`src/rtl/imm_decode_stage_if.sv`:
```
// Handshake and result bus of the registered immediate decode stage.
// Both sides use valid/ready: a transfer happens on a rising clock edge where valid and ready are both high;
// once valid is raised, the payload is held stable until that transfer happens.
interface imm_decode_stage_if #(
  parameter int XLEN      = 32,
  parameter int CNT_WIDTH = 16
);
  logic                 flush_i;
  logic                 valid_i;
  logic                 ready_o;
  logic [31:0]          instr_i;
  logic                 valid_o;
  logic                 ready_i;
  logic [31:0]          instr_o;
  logic [XLEN-1:0]      imm_o;
  logic [2:0]           fmt_o;
  logic                 illegal_o;
  logic [CNT_WIDTH-1:0] count_o;

  modport master (
    output flush_i, valid_i, instr_i, ready_i,
    input  ready_o, valid_o, instr_o, imm_o, fmt_o, illegal_o, count_o
  );

  modport slave (
    input  flush_i, valid_i, instr_i, ready_i,
    output ready_o, valid_o, instr_o, imm_o, fmt_o, illegal_o, count_o
  );
endinterface

```
`src/rtl/imm_decode_stage.sv`:
```
// Registered RISC-V immediate decoder with a 2-entry skid buffer.
// Main register M drives the outputs; skid register K catches one entry under backpressure.
module imm_decode_stage #(
  parameter int XLEN      = 32,
  parameter int CNT_WIDTH = 16
) (
  input  logic               clk_i,
  input  logic               rst_ni,
  imm_decode_stage_if.slave  bus,
  output logic [1:0]         state_o
);
  typedef enum logic [1:0] {S_EMPTY = 2'd0, S_ONE = 2'd1, S_FULL = 2'd2} state_t;

  localparam logic [2:0] FMT_R = 3'd0, FMT_I = 3'd1, FMT_S = 3'd2, FMT_B = 3'd3;
  localparam logic [2:0] FMT_U = 3'd4, FMT_J = 3'd5, FMT_Z = 3'd6, FMT_ILL = 3'd7;

  state_t               state_q, state_d;
  logic                 load_m, load_k, m_from_k;
  logic                 accept, ohs;
  logic [31:0]          ins;
  logic [XLEN-1:0]      dec_imm;
  logic [2:0]           dec_fmt;
  logic [31:0]          m_instr, k_instr;
  logic [XLEN-1:0]      m_imm, k_imm;
  logic [2:0]           m_fmt, k_fmt;
  logic [CNT_WIDTH-1:0] count_q;

  assign ins = bus.instr_i;

  always_comb begin
    dec_fmt = FMT_ILL;
    dec_imm = '0;
    case (ins[6:0])
      7'b0000011, 7'b0010011, 7'b1100111, 7'b0001111: begin
        dec_fmt = FMT_I;
        dec_imm = XLEN'($signed(ins[31:20]));
      end
      7'b0100011: begin
        dec_fmt = FMT_S;
        dec_imm = XLEN'($signed({ins[31:25], ins[11:7]}));
      end
      7'b1100011: begin
        dec_fmt = FMT_B;
        dec_imm = XLEN'($signed({ins[31], ins[7], ins[30:25], ins[11:8], 1'b0}));
      end
      7'b0110111, 7'b0010111: begin
        dec_fmt = FMT_U;
        dec_imm = XLEN'($signed({ins[31:12], 12'b0}));
      end
      7'b1101111: begin
        dec_fmt = FMT_J;
        dec_imm = XLEN'($signed({ins[31], ins[19:12], ins[20], ins[30:21], 1'b0}));
      end
      7'b0110011: dec_fmt = FMT_R;
      7'b1110011: begin
        case (ins[14:12])
          3'b000:                 dec_fmt = FMT_R;
          3'b001, 3'b010, 3'b011: begin
            dec_fmt = FMT_I;
            dec_imm = XLEN'(ins[31:20]);
          end
          3'b101, 3'b110, 3'b111: begin
            dec_fmt = FMT_Z;
            dec_imm = XLEN'(ins[19:15]);
          end
          default:                dec_fmt = FMT_ILL;
        endcase
      end
      // RV64-only word ops are undecodable on a 32-bit datapath
      7'b0011011: begin
        if (XLEN == 64) begin
          dec_fmt = FMT_I;
          dec_imm = XLEN'($signed(ins[31:20]));
        end
      end
      7'b0111011: begin
        if (XLEN == 64) dec_fmt = FMT_R;
      end
      default: dec_fmt = FMT_ILL;
    endcase
  end

  assign bus.ready_o = (state_q != S_FULL);
  assign bus.valid_o = (state_q != S_EMPTY);
  assign accept      = bus.valid_i & bus.ready_o;
  assign ohs         = bus.valid_o & bus.ready_i;

  always_comb begin
    state_d  = state_q;
    load_m   = 1'b0;
    load_k   = 1'b0;
    m_from_k = 1'b0;
    case (state_q)
      S_EMPTY: if (accept) begin
        load_m  = 1'b1;
        state_d = S_ONE;
      end
      S_ONE: begin
        if (accept && !ohs) begin
          load_k  = 1'b1;
          state_d = S_FULL;
        end else if (accept && ohs) begin
          load_m = 1'b1;
        end else if (ohs) begin
          state_d = S_EMPTY;
        end
      end
      S_FULL: if (ohs) begin
        m_from_k = 1'b1;
        state_d  = S_ONE;
      end
      default: state_d = S_EMPTY;
    endcase
    // Flush drops the buffered entries and any entry accepted this cycle
    if (bus.flush_i) begin
      state_d  = S_EMPTY;
      load_m   = 1'b0;
      load_k   = 1'b0;
      m_from_k = 1'b0;
    end
  end

  always_ff @(posedge clk_i or negedge rst_ni) begin
    if (!rst_ni) begin
      state_q <= S_EMPTY;
      m_instr <= '0;
      m_imm   <= '0;
      m_fmt   <= FMT_R;
      k_instr <= '0;
      k_imm   <= '0;
      k_fmt   <= FMT_R;
      count_q <= '0;
    end else begin
      state_q <= state_d;
      if (load_m) begin
        m_instr <= ins;
        m_imm   <= dec_imm;
        m_fmt   <= dec_fmt;
      end else if (m_from_k) begin
        m_instr <= k_instr;
        m_imm   <= k_imm;
        m_fmt   <= k_fmt;
      end
      if (load_k) begin
        k_instr <= ins;
        k_imm   <= dec_imm;
        k_fmt   <= dec_fmt;
      end
      if (ohs) count_q <= count_q + CNT_WIDTH'(1);
    end
  end

  assign bus.instr_o   = m_instr;
  assign bus.imm_o     = m_imm;
  assign bus.fmt_o     = m_fmt;
  assign bus.illegal_o = (m_fmt == FMT_ILL);
  assign bus.count_o   = count_q;
  assign state_o       = state_q;
endmodule
```
`src/flat_wrapper.sv`:
```
// flat-port wrapper written by rule: the top's interface ports become plain ports
module imm_decode_stage_flat 
#(
  parameter int XLEN      = 32,
  parameter int CNT_WIDTH = 16
)
  (clk_i, rst_ni, state_o, bus_flush_i, bus_valid_i, bus_instr_i, bus_ready_i, bus_ready_o, bus_valid_o, bus_instr_o, bus_imm_o, bus_fmt_o, bus_illegal_o, bus_count_o);
  imm_decode_stage_if #(.XLEN(XLEN), .CNT_WIDTH(CNT_WIDTH)) bus_i ();
  input  logic clk_i;
  input  logic rst_ni;
  output logic [1:0] state_o;
  input wire logic [$bits(bus_i.flush_i)-1:0] bus_flush_i;
  input wire logic [$bits(bus_i.valid_i)-1:0] bus_valid_i;
  input wire logic [$bits(bus_i.instr_i)-1:0] bus_instr_i;
  input wire logic [$bits(bus_i.ready_i)-1:0] bus_ready_i;
  output wire logic [$bits(bus_i.ready_o)-1:0] bus_ready_o;
  output wire logic [$bits(bus_i.valid_o)-1:0] bus_valid_o;
  output wire logic [$bits(bus_i.instr_o)-1:0] bus_instr_o;
  output wire logic [$bits(bus_i.imm_o)-1:0] bus_imm_o;
  output wire logic [$bits(bus_i.fmt_o)-1:0] bus_fmt_o;
  output wire logic [$bits(bus_i.illegal_o)-1:0] bus_illegal_o;
  output wire logic [$bits(bus_i.count_o)-1:0] bus_count_o;
  assign bus_i.flush_i = bus_flush_i;
  assign bus_i.valid_i = bus_valid_i;
  assign bus_i.instr_i = bus_instr_i;
  assign bus_i.ready_i = bus_ready_i;
  assign bus_ready_o = bus_i.ready_o;
  assign bus_valid_o = bus_i.valid_o;
  assign bus_instr_o = bus_i.instr_o;
  assign bus_imm_o = bus_i.imm_o;
  assign bus_fmt_o = bus_i.fmt_o;
  assign bus_illegal_o = bus_i.illegal_o;
  assign bus_count_o = bus_i.count_o;
  imm_decode_stage #(.XLEN(XLEN), .CNT_WIDTH(CNT_WIDTH)) u_core (.clk_i(clk_i), .rst_ni(rst_ni), .bus(bus_i), .state_o(state_o));
endmodule
```
`config.mk`:
```
export PLATFORM = asap7
export DESIGN_NAME = imm_decode_stage_flat
export DESIGN_NICKNAME = d
export VERILOG_FILES = /design/src/rtl/imm_decode_stage_if.sv /design/src/rtl/imm_decode_stage.sv /design/src/flat_wrapper.sv
export SDC_FILE = /design/constraint.sdc
export NUM_CORES = 1
export LEC_CHECK = 0
export BUFFER_PORTS_ARGS = -buffer_cell BUFx2_ASAP7_75t_R
export CAP_MARGIN = 20
export CORE_MARGIN = 1.5
export CORE_UTILIZATION = 50
export CORNER = BC
export CTS_BUF_LIST = BUFx16f_ASAP7_75t_R
export CTS_CLUSTER_SIZE = 8
export DETAILED_ROUTE_END_ITERATION = 8
export PLACE_DENSITY = 0.75
export RECOVER_POWER = 100
export SYNTH_ARGS = -nofsm -noshare
export SYNTH_HDL_FRONTEND = slang
export SYNTH_SLANG_ARGS = --single-unit
```
`constraint.sdc`:
```
# times in ps, capacitances in fF
create_clock -name clk_i -period 190 [get_ports clk_i]
set_input_delay 28.5 -clock clk_i [delete_from_list [all_inputs] [get_ports clk_i]]
set_output_delay 28.5 -clock clk_i [all_outputs]
set_load 1 [all_outputs]
```
Word level (Yosys, flattened, before mapping):

Index checks and enable logic that the tools add are counted.

* eq/ne operators: 25
* magnitude comparators: 0
* divide/modulo/power cells: 0
* add/subtract/negate cells: 1
* $mul: 0
* muxes and demuxes: 28
* reduce and logical (&&, ||, !) cells: 12
* shift-type cells: 0
* bitwise gates (word level): 2

Operators with widths (count)
* $pmux 32 s6: 1
* $mux 32: 4
* $eq 7x7->1 const B: 4
* $pmux 12 s2: 1
* $eq 7x6->1 const B: 3
* $pmux 3 s7: 1
* $add 16x1->16 const B: 1
* $eq 7x5->1 const B: 2
* $eq 3x3->1 const B: 4
* $mux 2: 6
* $mux 1: 10
* $pmux 3 s3: 1
* $eq 7x2->1 const B: 1
* $eq 7x4->1 const B: 1
* $eq 3x2->1 const B: 2
* $mux 3: 2
* $ne 3x2->1 const B: 2
* $pmux 2 s3: 1
* $reduce_or 3->1: 2
* $ne 4x2->1 const B: 1
* $ne 4x3->1 const B: 1
* $reduce_and 4->1: 1
* $reduce_bool 2->1: 2
* $reduce_or 4->1: 1
* 11 further kinds: 13

* memories: 0
* latch bits: 0
* memory bits (writable): 0
* ROM bits: 0
* input port bits: 37
* logic and storage cells: 76
* register bits after elaboration: 152

Logic depth before layout (Yosys ltp):

Gate-level depths: netlist of run 1.

* depth after elaboration: 8
* mapped depth: 8

Worst setup path after synthesis of run 1:

No wires, ideal clock.

* path type: register -> register
* start: register u_core.count_q[0] (netlist: u_core.bus.count_o[0])
* end: register u_core.count_q[14] (netlist: u_core.bus.count_o[14])
* setup slack: -18.4 ps
* cell stages (with the launch flop): 6
* buffers on the path: 0
* setup time: 15.2 ps
* arrival: 193.2 ps
* period minus slack after synthesis: 208.4 ps
* cell sequence: DFFASRHQNx1 OR4x1 OR3x2 OR4x2 OR5x1 XNOR2x1

* cells in the longest elaborated chain, start to end: 1

RTL lines
* start: declaration: line imm_decode_stage.sv:26 `logic [CNT_WIDTH-1:0] count_q;`
* start signal: assignment: line imm_decode_stage.sv:149 `if (ohs) count_q <= count_q + CNT_WIDTH'(1);`
* $add 16x1->16: line imm_decode_stage.sv:149

No other way between the ends.
A chain may end at the register's enable or synchronous reset.

Final worst setup path of run 1:

* start: register u_core.state_q[0] (netlist: u_core.state_o[0])
* end: register u_core.k_imm[2]

* cells in the longest elaborated chain, start to end: 7
* elaborated cells on any way between the ends: 10
* classes of those cells: 2 x eq/ne; 3 x mux; 2 x bitwise; 3 x reduce/logical

RTL lines
* start: declaration: line imm_decode_stage.sv:17 `state_t state_q, state_d;`
* start signal: assignment: line imm_decode_stage.sv:134 `state_q <= state_d;`
* $reduce_bool 2->1: line imm_decode_stage.sv:84 `assign bus.valid_o = (state_q != S_EMPTY);`
* $and 1x1->1: line imm_decode_stage.sv:86 `assign ohs = bus.valid_o & bus.ready_i;`
* $logic_not 1->1: line imm_decode_stage.sv:99 `if (accept && !ohs) begin`
* $logic_and 1x1->1: line imm_decode_stage.sv:99
* $mux 1: line imm_decode_stage.sv:99
* $mux 1 (*): line imm_decode_stage.sv:93 `case (state_q)`
* $mux 1 (*): line imm_decode_stage.sv:115 `if (bus.flush_i) begin`
* end signal: assignment: line imm_decode_stage.sv:146 `k_imm <= dec_imm;`
* end: declaration: line imm_decode_stage.sv:24 `logic [XLEN-1:0] m_imm, k_imm;`

Every way passes the cells marked *; elsewhere a longest branch is shown, timed or not.

==> qor.yml, run 1 <==
tightest_slew_ps: 119
critical_path_required_ps: 230
drtPass1Iterations: 4
num_vias: 8533
synth_xor_area_share_pct: 1.89
cts.htree.levels: 4
grtUsageTotal_pct: 9.68
coreArea_um2: 223
grt_pass1_wl_um: 4060
postLayoutSetupSlackWorst_ps: -13.9
rr_startpoint: "u_core.state_o[0]"
peakVddDrop_v: 0.0116
via_per_inst: 6.90
fp.dieH_um: 18.0
hold_class: "primary input to register"
synthCells: 762
ioPinCount: 125
max_freq_mhz: 4900
first_global_vias: 7708
r2r_cells: 6
r2r-end: "u_core.k_imm[2]"
worstSetupEndpointType: "register"
crit_path_frequent_cell: "OR2x2"
hpwlAfterDp_um: 1850
routedWlPerCell_um: 2.14
synth.most_common_cell: "DFFASRHQNx1"
synth_comb_area_leader: "compound AO/OA/AOI/OAI gates"
syn_area_um2: 113
ff2ff_setup_slack_ps: -14
cp_data_arrival_time_ps: 244
fin_hold_ws_ps: 2.13
drv_slew: 0
drive_gt1_share_pct: 38.7
die_w_um: 18.0
synth_seq_area_share_pct: 51.1
synth-async-reset-ratio_pct: 100
clock-sinks: 152
io_buffers: 124
fillerInstances: 1126
holdPathStages: 2
power_density_nw_per_um2: 26100
finClkSkew_ps: 4.00
min_to: "u_core.k_instr[14]"
drv_cap: 0
gp_congestion: 0.577
synth_fa_ha_area_share_pct: 0
synth_largest_area_cell: "DFFASRHQNx1"
period_needed_ps: 204
antenna_cells: 0
synth_seq_cells: 152
cts_root_buffer: "BUFx16f"
clock_latency_ps: 46
synth_top_flop_cell: "DFFASRHQNx1"
synth.area.top_cells: "DFFASRHQNx1 51%, AO21x1 8.2%, INVx1 5.0%"
hold_start: "bus_instr_i[14]"
grt_overflow: 0
critPathSlowestCell: "DFFASRHQNx1"
synth_common_cells: "152 x DFFASRHQNx1, 130 x INVx1, 106 x AO21x1, 50 x NAND2x1, 47 x AND2x2"
synth-compound-area-share_pct: 26.0
grt_setup_unrepaired: "yes"
synth.avg_cell_area_um2: 0.148
p_leak_nw: 80.5
fin_tns_setup_ps: -399
max_stage_delay_ps: 50
syn2layout_area_growth_pct: 30.8
status: "complete, but fails checks"
clockBufferDepth: 2
worst-setup-path-type: "register to register"
ys_warn_count: 1
violations: "setup timing"
nets: 1151
drtIter0Drc: 242
synth.distinct_cells: 40
post-route-period-util_pct: 107
path_clk_slew_ps: 10
synthSimpleGateAreaFrac_pct: 12.5
initial_core_util_pct: 50.6
die_area_um2: 325
worstPathCellList: "BUFx3 -> OR2x2 -> OR3x2 -> BUFx12f -> OR2x2 -> OA22x2"
startpoint_type: "register"
ant_nets: 0
fin_util_pct: 66.2
finalSetupViolCount: 103
grt_max_degree: 34
hold_viol_final: 0
cts_tree: "built"
cts_buffers: 17
yosysTopAreaCellShare_pct: 51.1
critical_path.max_fanout: 28
routed_wl_um: 2650
rows: 55
max-slew-margin-rel_pct: 62.8
drc_errors: 0
critical path, delay by kind of cell (launching register included):
family | cells | cell delay [ps]
compound gates | 1 | 18
simple gates | 3 | 75
flops | 1 | 50
buf+inv | 2 | 40
repair_timing:
action | 4_1_cts | 5_1_grt
endpoints found under the setup margin | 108 | 124
resized for setup | 38 | 41
gates cloned | 6 | 7
hold buffers | 7 | 0
hold endpoints to repair | 34 | 0
pin swaps | 17 | 12
setup buffers | 11 | 10
area by class of cell:
| class | instances | area, µm² | share of cell area (%) |
|---|---|---|---|
| sequential | 152 | 57.6 | 39.0 |
| multi-input combinational | 427 | 46.6 | 31.5 |
| timing repair buffer | 232 | 21.2 | 14.4 |
| tie | 152 | 6.65 | 4.50 |
| inverter | 132 | 5.83 | 3.95 |
| clock buffer | 17 | 5.45 | 3.69 |
| tap | 110 | 3.21 | 2.17 |
| clock inverter | 15 | 1.08 | 0.731 |
routing by layer:
| layer | global-route usage, % | up-vias | wire (µm) |
|---|---|---|---|
| M1 | - | 3113 | - |
| M2 | 22.1 | 4742 | 918 |
| M3 | 20.3 | 584 | 1370 |
| M4 | 2.80 | 94 | 299 |
| M5 | 2.08 | 0 | 63 |
| M6 | 0 | 0 | 0 |
| M7 | 0 | - | 0 |
kinds of logic after synthesis:
group,after synthesis
flops,152
simple gates,154
buf+inv,182
other cells,1
xor+xnor,13
compound gates,260
how the worst max path moves through the flow:
stage,from,end,slack (ps)
final,u_core.state_o[0],u_core.k_imm[2],-14
after global routing,u_core.state_o[0],u_core.k_imm[27],-12
after CTS,u_core.bus.count_o[0],u_core.bus.count_o[15],-8
after detailed placement,u_core.state_o[1],u_core.bus.count_o[14],-10
after global placement,u_core.state_o[1],u_core.bus.instr_o[26],-7
after floorplan,u_core.bus.count_o[0],u_core.bus.count_o[14],-17
metrics by stage:
| step | setup slack, ps | instance area [µm²] | power, W | cells |
|---|---|---|---|---|
| floorplan | -16.8 | 120 | 0.00211 | 913 |
| global placement | -7.10 | 135 | 0.00243 | 1165 |
| detailed placement | -10.2 | 135 | 0.00244 | 1165 |
| CTS | -7.56 | 145 | 0.00386 | 1221 |
| global route | -12.0 | 148 | 0.00396 | 1237 |
| finish | -13.9 | 148 | 0.00385 | 1237 |
sequential cells by signal, summed over array words and instances, names as in the netlist:
| signal | cells |
|---|---|
| u_core.bus.imm_o | 32 |
| u_core.bus.instr_o | 32 |
| u_core.k_imm | 32 |
| u_core.k_instr | 32 |
| u_core.bus.count_o | 16 |
| u_core.bus.fmt_o | 3 |
| u_core.k_fmt | 3 |
| u_core.state_o | 2 |
cells in the final DEF (no fill, tap or decap), types with 8 or more instances in the layout:
| cell | synthesis | layout |
|---|---|---|
| AOI22x1 | 17 | 17 |
| OA211x2 | 12 | 12 |
| OR2x2 | 9 | 9 |
| TIEHIx1 | 1 | 152 |
| BUFx6f | 1 | 34 |
| AO22x2 | 0 | 12 |
| AO22x1 | 35 | 23 |
| BUFx3 | 6 | 45 |
| AND2x2 | 47 | 44 |
| BUFx2 | 42 | 142 |
| AO221x1 | 9 | 9 |
| AO21x1 | 106 | 106 |
| INVx2 | 2 | 8 |
| OA21x2 | 35 | 35 |
| BUFx16f | 0 | 17 |
| DFFASRHQNx1 | 152 | 152 |
| XNOR2x2 | 10 | 10 |
| NAND2x1 | 50 | 43 |
| OA22x2 | 15 | 15 |
| NOR2x1 | 9 | 9 |
| OAI21x1 | 8 | 8 |
| INVx1 | 130 | 130 |
power by group:
| part | total [W] | switching (W) | internal, W | leakage [nW] |
|---|---|---|---|---|
| Combinational | 0.000965 | 0.000446 | 0.000518 | 56.8 |
| Clock | 0.00141 | 0.000556 | 0.000850 | 6.26 |
| Sequential | 0.00148 | 0.000139 | 0.00134 | 17.4 |
No activity file was read; power rests on OpenSTA's default activity.
==> inputs of run 2 (changes only) <==
--- a/config.mk
+++ b/config.mk
@@ -5,6 +5,7 @@
 export SDC_FILE = /design/constraint.sdc
 export NUM_CORES = 1
 export LEC_CHECK = 0
+export ABC_AREA = 1
 export BUFFER_PORTS_ARGS = -buffer_cell BUFx2_ASAP7_75t_R
 export CAP_MARGIN = 20
 export CORE_MARGIN = 1.5
==> run 2 against run 1 <==
Net effect:
- the run still ends with setup timing unresolved
- design area up 6.7%
- global-route usage decreased by 0.49 points
- core utilization shrank 0.41 points
- critical path depth rose by 2
- sequential share of layout area down 2.4 points
- largest cell class unchanged
==> qor.yml, run 2 <==
status: "complete, but fails checks"  # unchanged
critPathSlowestCell: "DFFASRHQNx1"  # unchanged
post-route-period-util_pct: 103  # was 107%
routedWlPerCell_um: 1.97  # was 2.14 µm
period_needed_ps: 196  # was 204 ps
synth_common_cells: "152 x DFFASRHQNx1, 132 x INVx1, 93 x NOR2x1, 59 x AOI21x1, 56 x OAI21x1"  # was 152 x DFFASRHQNx1, 130 x INVx1, 106 x AO21x1, 50 x NAND2x1, 47 x AND2x2
path_clk_slew_ps: 11  # was 10 ps
finClkSkew_ps: 4.09  # was 4.00 ps
postLayoutSetupSlackWorst_ps: -6.26  # was -13.9 ps
synth-async-reset-ratio_pct: 100  # unchanged
busiest_layer: "M2"  # unchanged
die_w_um: 18.6  # was 18.0 µm
drtPass1Iterations: 4  # unchanged
peakVddDrop_v: 0.0132  # was 0.0116 V
clockBufferDepth: 2  # unchanged
synth_seq_cells: 152  # unchanged
grt_overflow: 0  # unchanged
grtUsageTotal_pct: 9.18  # was 9.68%
synth_top_flop_cell: "DFFASRHQNx1"  # unchanged
max_freq_mhz: 5100  # was 4900 MHz
power_density_nw_per_um2: 31000  # was 26100 nW/µm²
antenna_cells: 0  # unchanged
critical_path.max_fanout: 30  # was 28
cts_buffers: 17  # unchanged
syn_area_um2: 122  # was 113 µm²
first_global_vias: 8018  # was 7708
dp_cells: 1260  # was 1165
cts_root_buffer: "BUFx16f"  # unchanged
rows: 57  # was 55
cts_tree: "built"  # unchanged
hold_viol_final: 0  # unchanged
grt_setup_unrepaired: "yes"  # unchanged
final_common_cell: "BUFx2"
critical_path_required_ps: 222  # was 230 ps
synth_largest_area_cell: "DFFASRHQNx1"  # unchanged
synth_seq_area_share_pct: 47.3  # was 51.1%
clock-sinks: 152  # unchanged
drv_cap: 0  # unchanged
die_area_um2: 346  # was 325 µm²
cp_data_arrival_time_ps: 228  # was 244 ps
synth.area.top_cells: "DFFASRHQNx1 47%, NOR2x1 6.7%, AOI21x1 5.6%"  # was DFFASRHQNx1 51%, AO21x1 8.2%, INVx1 5.0%
hold_class: "primary input to register"  # unchanged
final_cells: 1325  # was 1237
worstPathCellList: "BUFx3 -> INVx4 -> NAND2x2 -> AND2x4 -> AND3x4 -> BUFx12f -> NOR2x1 -> AO21x1"  # was BUFx3 -> OR2x2 -> OR3x2 -> BUFx12f -> OR2x2 -> OA22x2
yosysTopAreaCellShare_pct: 47.3  # was 51.1%
grt_pass1_wl_um: 4130  # was 4060 µm
drtIter0Drc: 257  # was 242
nets: 1235  # was 1151
synthCells: 830  # was 762
synth.distinct_cells: 32  # was 40
m3_usage_pct: 18.8  # was 20.3%
most-common-layout-cells: "154 x BUFx2, 152 x DFFASRHQNx1, 152 x TIEHIx1"  # was 152 x DFFASRHQNx1, 152 x TIEHIx1, 142 x BUFx2
syn2layout_area_growth_pct: 29.3  # was 30.8%
fp.dieH_um: 18.6  # was 18.0 µm
violations: "setup timing"  # unchanged
hpwlAfterDp_um: 1970  # was 1850 µm
finalSetupViolCount: 76  # was 103
grt_max_degree: 51  # was 34
startpoint_type: "register"  # unchanged
tightest_slew_ps: 179  # was 119 ps
num_vias: 8687  # was 8533
ant_nets: 0  # unchanged
routed_wl_um: 2610  # was 2650 µm
io_buffers: 124  # unchanged
synth.most_common_cell: "DFFASRHQNx1"  # unchanged
drv_slew: 0  # unchanged
synth.avg_cell_area_um2: 0.147  # was 0.148 µm²
p_leak_nw: 86.7  # was 80.5 nW
m2_usage_pct: 21.7  # was 22.1%
drive_gt1_share_pct: 35.1  # was 38.7%
initial_core_util_pct: 50.9  # was 50.6%
fillerInstances: 1238  # was 1126
ys_warn_count: 1  # unchanged
ioPinCount: 125  # unchanged
worstSetupEndpointType: "register"  # unchanged
use_m4_pct: 2.48  # was 2.80%
fin_util_pct: 65.8  # was 66.2%
via_per_inst: 6.56  # was 6.90
max_stage_delay_ps: 38  # was 50 ps
clock_latency_ps: 48  # was 46 ps
max-slew-margin-rel_pct: 44.2  # was 62.8%
worst-setup-path-type: "register to register"  # unchanged
coreArea_um2: 239  # was 223 µm²
gp_congestion: 0.558  # was 0.577
drc_errors: 0  # unchanged
cts.htree.levels: 4  # unchanged
==> run 2: cell count changes in the layout (fill, tap and decap cells not counted), moves of 23 or more <==
cell,before,now
AO21x1,106,38
AO221x1,9,32
OAI21x1,8,56
NOR2x1,9,91
AOI21x1,2,59
NOR2x2,1,30
AO22x1,23,0
==> run 2: final timing paths <==
check / start / to / slack [ps] / cells past startpoint
worst max register to register: u_core.state_o[1] / u_core.k_instr[10] / -6 / 8
worst min-delay path: bus_instr_i[22] / u_core.k_instr[22] / 2 / 2
worst max-delay path: u_core.state_o[1] / u_core.k_instr[10] / -6 / 8
min in group asynchronous: rst_ni / u_core.k_imm[18] / 14 / 3
max in group asynchronous: rst_ni / u_core.bus.instr_o[3] / 65 / 4
worst min register to register: u_core.k_instr[26] / u_core.k_instr[26] / 38 / 1
==> run 2: critical path: cells and delay by family, from the launching register on <==
family	cells	cell delay, ps
AND/OR/NAND/NOR	4	62
AO/OA/AOI/OAI	1	13
flip-flops	1	38
buffers and inverters	3	48
==> run 2: cells by family (layout without fill, tap and decap cells) <==
kind of cell           after synthesis  count (layout)  synth area share [%]
AND/OR/NAND/NOR                    240             240                  20.0
flip-flops                         152             152                  47.3
other                                1             152                0.0359
buffers and inverters              184             414                  8.49
XOR/XNOR                            11              11                  1.45
AO/OA/AOI/OAI                      242             242                  22.8
==> run 2: repair_timing <==
| action | CTS | global route |
|---|---|---|
| gates resized for setup | 3 | 45 |
| hold endpoints to repair | 54 | 4 |
| hold buffers | 22 | 2 |
| gates cloned | 0 | 3 |
| endpoints found under the setup margin | 131 | 128 |
| setup buffers | 3 | 3 |
| pin swaps | 1 | 5 |
==> run 2: metrics by stage <==
stage | power (W) | area, µm² | worst slack, ps | setup TNS [ps] | hold WS [ps]
after floorplan | 0.00296 | 129 | -6.25 | -116 | 11.6
after global placement | 0.00335 | 147 | -6.96 | -268 | 36.4
after global routing | 0.00503 | 158 | -7.80 | -559 | 1.19
after detailed placement | 0.00337 | 147 | -10.4 | -444 | 37.7
after CTS | 0.00483 | 155 | -2.65 | -5.58 | 0.411
final | 0.00488 | 158 | -6.26 | -187 | 2.32
==> run 2: power breakdown <==
group          internal, W  total, W  switching [W]  leakage [nW]
registers          0.00167   0.00194       0.000277          17.5
logic             0.000810   0.00149       0.000683          62.8
clock network     0.000859   0.00144       0.000580          6.44
total              0.00334   0.00488        0.00154          86.7
==> run 2: final cells by class <==
cell class / count / area (µm²) / share of cell area [%]
clock buffers: 17 / 5.45 / 3.46
clock inverters: 15 / 1.44 / 0.916
inverters: 138 / 6.28 / 3.99
multi-input cells: 493 / 55.0 / 34.9
flip-flops and latches: 152 / 57.6 / 36.6
well taps: 114 / 3.32 / 2.11
tie cells: 152 / 6.65 / 4.22
repair buffers: 244 / 21.8 / 13.8
==> run 2: layer usage <==
layer | share of wire [%] | wire length (µm)
M2 | 38 | 988
M3 | 50 | 1300
M4 | 9.9 | 258
M5 | 2.3 | 60
M6 | 0 | 0
M7 | 0 | 0
==> inputs of run 3 (changes only) <==
--- a/config.mk
+++ b/config.mk
@@ -14,8 +14,8 @@
 export CTS_BUF_LIST = BUFx16f_ASAP7_75t_R
 export CTS_CLUSTER_SIZE = 8
 export DETAILED_ROUTE_END_ITERATION = 8
+export GPL_TIMING_DRIVEN = 0
 export PLACE_DENSITY = 0.75
-export RECOVER_POWER = 100
 export SYNTH_ARGS = -nofsm -noshare
 export SYNTH_HDL_FRONTEND = slang
 export SYNTH_SLANG_ARGS = --single-unit
==> run 3 against run 2 <==
Net effect:
- the run ends with hold timing, setup timing unresolved
- global-route usage increased by 0.30 points
- non-clock buffer count decreased by 34
- hold slack got worse by 3.4 ps
- register-to-register slack improved by 2 ps
- clock skew increased by 2.6 ps
- via count about the same
- first-iteration DRC count decreased by 15%
- routed wire length increased by 2.5%
- die area unchanged
- combinational power decreased by 3%
- count of clock-buffer cells in the layout unchanged
- largest power group unchanged
- highest routed layer unchanged
==> qor.yml, run 3 (synthesis gave the netlist of run 2 again) <==
clkPwrFrac_pct: 29.5  # about the same
startpoint: "u_core.state_o[1]"  # unchanged
r2r_cells: 9  # was 8
p_sw_w: 0.00151  # was 0.00154 W
critPathSlowestCell: "DFFASRHQNx1"  # unchanged
highest_layer: "M5"  # unchanged
drv_cap: 0  # unchanged
max_freq_mhz: 5140  # was 5100 MHz
routed_wl_um: 2670  # was 2610 µm
final_area_um2: 155  # was 158 µm²
path_clk_slew_ps: 10  # was 11 ps
power_frac_comb_pct: 30.1  # was 30.6%
syn2layout_area_growth_pct: 26.8  # was 29.3%
first_global_vias: 7978  # was 8018
gp_congestion: 0.556  # was 0.558
initial_core_util_pct: 50.9  # unchanged
critical_path_required_ps: 220  # was 222 ps
dp_cells: 1217  # was 1260
grt_overflow: 0  # unchanged
cp_data_arrival_time_ps: 224  # was 228 ps
power_density_nw_per_um2: 30900  # was 31000 nW/µm²
clock_latency_ps: 48  # about the same
via_per_inst: 6.73  # was 6.56
finalPower_w: 0.00478  # was 0.00488 W
ff2ff_setup_slack_ps: -4  # was -6 ps
grtUsageTotal_pct: 9.48  # was 9.18%
hpwlAfterDp_um: 1980  # was 1970 µm
final_common_cell: "BUFx2"  # unchanged
cts.htree.levels: 4  # unchanged
placed_area_um2: 141  # was 147 µm²
cts_buffers: 17  # unchanged
die_w_um: 18.6  # unchanged
die_area_um2: 346  # unchanged
rr_startpoint: "u_core.state_o[1]"  # unchanged
io_buffers: 120  # was 124
fin_hold_ws_ps: -1.09  # was 2.32 ps
worstSetupEndpointType: "register"  # unchanged
coreArea_um2: 239  # unchanged
max_stage_delay_ps: 41  # was 38 ps
grt_pass1_wl_um: 4210  # was 4130 µm
grt_max_degree: 56  # was 51
drv_slew: 0  # unchanged
hold_viol_final: 1  # was 0
drtIter0Drc: 219  # was 257
dr_wl_m3_um: 1350  # was 1300 µm
wl_m4_um: 272  # was 258 µm
rows: 57  # unchanged
power_frac_seq_pct: 40.4  # was 39.9%
drtPass1Iterations: 4  # unchanged
startpoint_type: "register"  # unchanged
peakVddDrop_v: 0.0125  # was 0.0132 V
max-slew-margin-rel_pct: 48.4  # was 44.2%
period_needed_ps: 194  # was 196 ps
fillerInstances: 1246  # was 1238
clock-sinks: 152  # unchanged
grt_setup_unrepaired: "yes"  # unchanged
post-route-period-util_pct: 102  # was 103%
wl_m2_um: 987  # was 988 µm
drc_errors: 0  # unchanged
cts_tree: "built"  # unchanged
final_cells: 1291  # was 1325
hold_class: "primary input to async pin"  # was primary input to register
critical_path.max_fanout: 10  # was 30
status: "complete, but fails checks"  # unchanged
finalSetupViolCount: 66  # was 76
clockBufferDepth: 2  # unchanged
violations: "hold timing, setup timing"  # was setup timing
finClkSkew_ps: 6.66  # was 4.09 ps
tightest_slew_ps: 165  # was 179 ps
drive_gt1_share_pct: 34.0  # was 35.1%
most-common-layout-cells: "156 x BUFx2, 152 x DFFASRHQNx1, 152 x TIEHIx1"  # was 154 x BUFx2, 152 x DFFASRHQNx1, 152 x TIEHIx1
swShare_pct: 31.5  # was 31.6%
num_vias: 8693  # was 8687
worstPathCellList: "BUFx6f -> INVx5 -> NAND2x2 -> AND2x4 -> AND3x4 -> BUFx12f -> BUFx12f -> NAND2x2 -> OAI21x1"  # was BUFx3 -> INVx4 -> NAND2x2 -> AND2x4 -> AND3x4 -> BUFx12f -> NOR2x1 -> AO21x1
p_leak_nw: 82.7  # was 86.7 nW
cts_root_buffer: "BUFx16f"  # unchanged
nets: 1201  # was 1235
routedWlPerCell_um: 2.07  # was 1.97 µm
worst-setup-path-type: "register to register"  # unchanged
postLayoutSetupSlackWorst_ps: -4.49  # was -6.26 ps
fp.dieH_um: 18.6  # unchanged
antenna_cells: 0  # unchanged
r2r-end: "u_core.k_imm[31]"  # was u_core.k_instr[10]
ioPinCount: 125  # unchanged
ant_nets: 0  # unchanged
p_int_w: 0.00328  # was 0.00334 W
run 3: changes by cell type in the layout (fill, tap and decap cells not counted), sizes merged:
cell | before | now
INV | 152 | 153
BUF | 261 | 227
CKINVDC | 1 | 0
run 3: per-stage QoR:
stage	TNS, ps	setup WS, ps	utilization [%]
final	-148	-4.49	64.6
after CTS	-17.4	-4.37	64.0
after global placement	-6030	-31.6	58.8
after global routing	-556	-8.78	64.6
after detailed placement	-2612	-28.0	59.1
after floorplan	-116	-6.25	-
run 3: worst max path at each step:
stage	end	slack (ps)	depth (start not counted)
2_1_floorplan	u_core.k_imm[31]	-6	8
3_5_place_dp	u_core.k_imm[17]	-28	10
3_3_place_gp	u_core.bus.count_o[10]	-32	1
6_report	u_core.k_imm[31]	-4	9
4_1_cts	u_core.bus.imm_o[9]	-4	8
5_1_grt	u_core.k_imm[31]	-9	9
run 3: power groups by stage:
stage | logic (W) | clock network [W] | registers, W
after floorplan | 0.00104 | 0 | 0.00192
after global routing | 0.00151 | 0.00146 | 0.00195
after detailed placement | 0.00137 | 0 | 0.00195
after CTS | 0.00143 | 0.00141 | 0.00193
final | 0.00144 | 0.00141 | 0.00193
after global placement | 0.00135 | 0 | 0.00196
run 3: critical path, delay by kind of cell (launching register included):
kind	cells	cell delay, ps
buffers and inverters	4	58
AND/OR/NAND/NOR	4	58
flip-flops	1	41
AO/OA/AOI/OAI	1	10
run 3: per-layer routing:
metal	vias to the layer above	track usage (%)
M5	0	1.89
M6	0	0
M3	571	19.4
M7	-	0
M1	3175	-
M4	83	2.55
M2	4864	22.5
run 3: area by class of cell:
class	count	area, µm²	share of cell area (%)
Inverter	138	6.28	4.07
Multi-Input combinational cell	493	54.9	35.5
Clock buffer	17	5.45	3.53
Timing Repair Buffer	164	13.1	8.49
Tap cell	114	3.32	2.15
Sequential cell	152	57.6	37.3
Buffer	46	6.18	4.00
Clock inverter	15	1.08	0.698
Tie cell	152	6.65	4.30
run 3: repair_timing:
| item | CTS | global route |
|---|---|---|
| hold buffers | 25 | 3 |
| setup buffers | 7 | 3 |
| gates resized for setup | 63 | 20 |
| endpoints found under the setup margin | 144 | 134 |
| hold endpoints to repair | 41 | 3 |
| pin swaps | 4 | 6 |
| cloned | 3 | 1 |
